### src/rtl/rx_byte_fifo.sv
// rx_byte_fifo
//   Receive-path byte buffer between the MAC receiver and the USB-side
//   packetizer. Each entry holds {error, start, data}. The oldest entry is
//   presented first-word-fall-through on rd_data/rd_start/rd_error, which
//   read as zero while the buffer is empty. Writes while full are dropped
//   and the receiver is back-pressured through `full`.
//
//   Parameters:
//     DEPTH   number of entries (power of two, >= 4)
//     ADDR_W  pointer width, derived from DEPTH
//
//   Ports:
//     clk, n_rst                  clock, asynchronous active-low reset
//     wr_en, wr_start, wr_error,
//     wr_data[7:0]                write side (MAC receiver)
//     full                        buffer holds DEPTH entries
//     rd_en                       pop strobe from the consumer
//     rd_data[7:0], rd_start,
//     rd_error                    head entry (zero while empty)
//     empty                       buffer holds no entries
//     count[ADDR_W:0]             occupancy, 0..DEPTH
//     ovf, ovf_clr                sticky overflow flag and its clear;
//                                 present only when RX_FIFO_OVF_FLAG_EN
//                                 is defined
module rx_byte_fifo #(
  parameter  int DEPTH  = 64,
  localparam int ADDR_W = $clog2(DEPTH)
) (
  input  logic              clk,
  input  logic              n_rst,
  input  logic              wr_en,
  input  logic              wr_start,
  input  logic              wr_error,
  input  logic [7:0]        wr_data,
  output logic              full,
  input  logic              rd_en,
  output logic [7:0]        rd_data,
  output logic              rd_start,
  output logic              rd_error,
  output logic              empty,
  output logic [ADDR_W:0]   count
`ifdef RX_FIFO_OVF_FLAG_EN
  ,
  output logic              ovf,
  input  logic              ovf_clr
`endif
);

  localparam logic [ADDR_W:0] FULL_CNT = (ADDR_W+1)'(DEPTH);

  logic [9:0]        mem [DEPTH];
  logic [ADDR_W-1:0] wptr;
  logic [ADDR_W-1:0] rptr;
  logic [ADDR_W:0]   count_nxt;
  logic              wr_acc;
  logic              rd_acc;
  logic [9:0]        head;

  // Acceptance is qualified by the registered flags, so a simultaneous
  // write+read on an empty buffer only writes, and on a full one only reads.
  always_comb begin
    wr_acc    = wr_en && !full;
    rd_acc    = rd_en && !empty;
    count_nxt = count;
    case ({wr_acc, rd_acc})
      2'b10:   count_nxt = count + (ADDR_W+1)'(1);
      2'b01:   count_nxt = count - (ADDR_W+1)'(1);
      default: count_nxt = count;
    endcase
  end

  // Storage: contents are deliberately not reset.
  always_ff @(posedge clk) begin
    if (wr_acc) begin
      mem[wptr] <= {wr_error, wr_start, wr_data};
    end
  end

  // Pointers, occupancy and flags; full/empty are registered from the
  // next count so they line up with it.
  always_ff @(posedge clk or negedge n_rst) begin
    if (!n_rst) begin
      wptr  <= '0;
      rptr  <= '0;
      count <= '0;
      empty <= 1'b1;
      full  <= 1'b0;
    end else begin
      if (wr_acc) wptr <= wptr + ADDR_W'(1);
      if (rd_acc) rptr <= rptr + ADDR_W'(1);
      count <= count_nxt;
      empty <= (count_nxt == '0);
      full  <= (count_nxt == FULL_CNT);
    end
  end

  // Fall-through head: stale memory is masked while empty.
  always_comb begin
    head     = mem[rptr];
    rd_data  = 8'h00;
    rd_start = 1'b0;
    rd_error = 1'b0;
    if (!empty) begin
      rd_data  = head[7:0];
      rd_start = head[8];
      rd_error = head[9];
    end
  end

`ifdef RX_FIFO_OVF_FLAG_EN
  // Sticky overflow: a dropped write on the same edge as a clear wins.
  always_ff @(posedge clk or negedge n_rst) begin
    if (!n_rst) begin
      ovf <= 1'b0;
    end else if (wr_en && full) begin
      ovf <= 1'b1;
    end else if (ovf_clr) begin
      ovf <= 1'b0;
    end
  end
`endif

endmodule

### config.mk
export PLATFORM = ihp-sg13g2
export DESIGN_NAME = rx_byte_fifo
export DESIGN_NICKNAME = d
export VERILOG_FILES = /design/src/rtl/rx_byte_fifo.sv
export SDC_FILE = /design/constraint.sdc
export NUM_CORES = 1
export LEC_CHECK = 0
export ABC_AREA = 1
export BUFFER_PORTS_ARGS = -buffer_cell sg13g2_buf_2
export CORE_ASPECT_RATIO = 0.8
export CORE_MARGIN = 20
export CORE_UTILIZATION = 65
export DETAILED_ROUTE_END_ITERATION = 6
export PLACE_DENSITY = 0.86
export SLEW_MARGIN = 20
export SYNTH_ARGS = -nofsm -noshare
export SYNTH_HDL_FRONTEND = slang
export SYNTH_SLANG_ARGS = --single-unit
### constraint.sdc
create_clock -name clk -period 2.7 [get_ports clk]
set_input_delay 0 -clock clk [delete_from_list [all_inputs] [get_ports clk]]
set_output_delay 0 -clock clk [all_outputs]
set_load 0.01 [all_outputs]
==> impl_metrics.tcl <==
set metrics [dict create \
    ant_nets 0 \
    wl_per_cell_um 28.66 \
    syn_avg_cell_area_sq_um 16.07 \
    ir_drop_mv 16.80 \
    rsz0062_at_grt "false" \
    crit_path_max_fanout 8 \
    drt_iter0_drc 2157 \
    period_minus_slack_ps 2450 \
    fin_tns_setup_ps 0 \
    viasPerCell 6.269 \
    end_kind "primary output" \
    diodes 0 \
    setup_viol 0 \
    synthMuxAreaShare_pct 0.03188 \
    required_ps 2700 \
    clockRootBuffer "buf_16" \
    portBuffers 32 \
    dp_hpwl_um 92680 \
    numCtsBuffers 100 \
    cts_setup_buffers 0 \
    worstSetupPathType "reg -> out" \
    gp_congestion 0.5115 \
    ys_ff_latch 661 \
    antenna_found_initial 0 \
    final_layout_size_suffix_gt1_share_pct 4.631 \
    netlist.area_leader.share_pct 56.91 \
    taps 0 \
    crit_path_start_kind "flop" \
    nets 4450 \
    area_delta_synth_final_pct 18.89 \
    die_w_um 370.8 \
    grt_pass1_wl_um 192500 \
    wl_um 127500 \
    grt.total_usage_pct 14.30 \
    htreeDepth 4 \
    yosysTopAreaCell "dfrbpq_1" \
    fp.dieH_um 304.7 \
    vias 27885 \
    cts.sinks 661 \
    pin_count 33 \
    status "complete, but fails checks" \
    ys_top_cells_by_count "nand2_1 (821), dfrbpq_1 (661), o21ai_1 (649)" \
    synthTopCellsByArea "dfrbpq_1 (57%), nand2_1 (10%), o21ai_1 (10%), nand3_1 (7.3%), nand2b_1 (5.0%)" \
    grt_pass1_vias 26907 \
    globalRouteOverflowTotal 0 \
    rows 69 \
    clk_path_buf_depth 3 \
    dieArea_sq_mm 0.1130 \
    ys_warn_count 1 \
    netlist_instances 3541 \
    synthDistinctLibCells 29 \
    start_util_pct 66.07 \
    post-synth-top-count-cell "nand2_1" \
    final_max_slew_viol_count 0 \
    clk_latency_ps 340 \
    drv_fanout 1 \
    firstDrtPassIters 5 \
    grt_max_degree 17 \
    synth-simple-area-share_pct 23.72 \
    slew_headroom_pct 69.37 \
    clkTransAtPathRegs_ps 30 \
    cts_tree "built" \
    synthXorXnorAreaFrac_pct 0.3571 \
    hp-class "in -> reg" \
    p_per_area_mw_per_mm2 563.8 \
    final_area_sq_mm 0.06766 \
    netlist_area_sq_mm 0.05691 \
    synth_comb_area_leader "simple AND/OR/NAND/NOR gates" \
    coreArea_sq_mm 0.08613 \
    cap_viol_max_count 0 \
    leakage_nw 1625 \
    synth_compound_area_share_pct 13.45 \
    worstMarginPinSlew_ps 768.1 \
    final-hold-violation-count 0 \
    yosysSeqAreaShare_pct 56.91 \
    period_share_pct 90.75 \
    violations "max-fanout violations" \
    place_area_sq_mm 0.06243 \
    fin_skew_ps 7.536 \
    ys.flop_type "dfrbpq_1" \
    critPathArrivalTime_ps 2450 \
    fmax_ghz 0.4081 \
    drc 0 \
]
[routing by layer]
metal   part of all wire, %  vias to the layer above  track usage (%)  wire length (um)
Metal3                   45                     1336            23.21             57230
Metal2                   48                    12982            34.48             61220
Metal1                    -                    13535                -                 -
Metal4                  6.8                       32           0.6151              8679
Metal5                 0.26                        -          0.03910               333
[worst paths after layout]
kind | startpoint | endpoint | slack (ps) | depth (start not counted)
worst min register to register | mem[0][1] | mem[0][1] | 280 | 2
min in group asynchronous | n_rst | empty | 320 | 2
max in group asynchronous | n_rst | wptr[2] | 2070 | 3
worst max-delay path | rptr[0] | rd_data[2] | 250 | 13
worst max register to register | full | mem[53][1] | 650 | 11
worst min-delay path | wr_data[1] | mem[11][1] | 50 | 3
[layout make-up]
class	instances	area (sq um)
multi-input cells	2491	21370
inverters	41	246.8
repair buffers	501	3863
fillers	3326	18470
flip-flops and latches	661	32380
tie cells	640	4645
clock buffers	114	5149
[where the power goes]
part           internal, mW  switching, mW  total [mW]
Sequential             18.2           1.46        19.7
Combinational          3.41           5.96        9.37
Clock                  6.09           2.98        9.08
[flip-flops by register name, summed over array words and instances (netlist names)]
register	flops
rptr	6
wptr	6
count	7
mem	640
empty	1
full	1
[timing repair]
action | CTS | global route
hold buffers | 5 | 0
setup endpoints to repair | 0 | 1
endpoints found under the hold margin | 18 | 0
gates resized for setup | 0 | 1
[worst max-delay path, cell delays in order, from the launching register on]
cell and delay (ps):
dfrbpq_1 250, buf_2 180, buf_1 180, buf_1 200
buf_1 190, buf_1 180, nand2b_1 80, nand3_1 50
nand3_1 90, nand3_1 60, nand3_1 230, nand3_1 200
a21oi_1 120, buf_2 110
[cell usage in the layout, fill, tap and decap left out, types with 17 or more instances in the layout]
cell	count
buf_16	113
tiehi	640
nand2_2	17
buf_1	435
nand2b_1	313
dfrbpq_1	661
nand2_1	821
inv_1	36
a22oi_1	58
buf_2	53
a21oi_1	111
o21ai_1	649
nand3_1	458
[kinds of logic (layout without fill, tap and decap cells)]
group                  after synthesis  after routing
XOR/XNOR                            14             14
other                                1            640
buffers and inverters              388            656
flip-flops                         661            661
AO/OA/AOI/OAI                      827            827
multiplexers                         1              1
AND/OR/NAND/NOR                   1649           1649
[per-stage QoR]
stage               cells  power, mW  setup WS (ps)  util [%]  hold WS, ps
floorplan            4180      25.40           1482         -        97.01
global placement     4329      28.22          741.0     72.48        251.5
detailed placement   4329      28.60          686.3     72.48        260.8
CTS                  4448      37.80          240.8     78.55        4.482
global route         4448      39.56          11.79     78.55        15.78
finish               4448      38.15          249.8     78.55        52.98
Note: power is estimated with default switching activity, not from simulation.
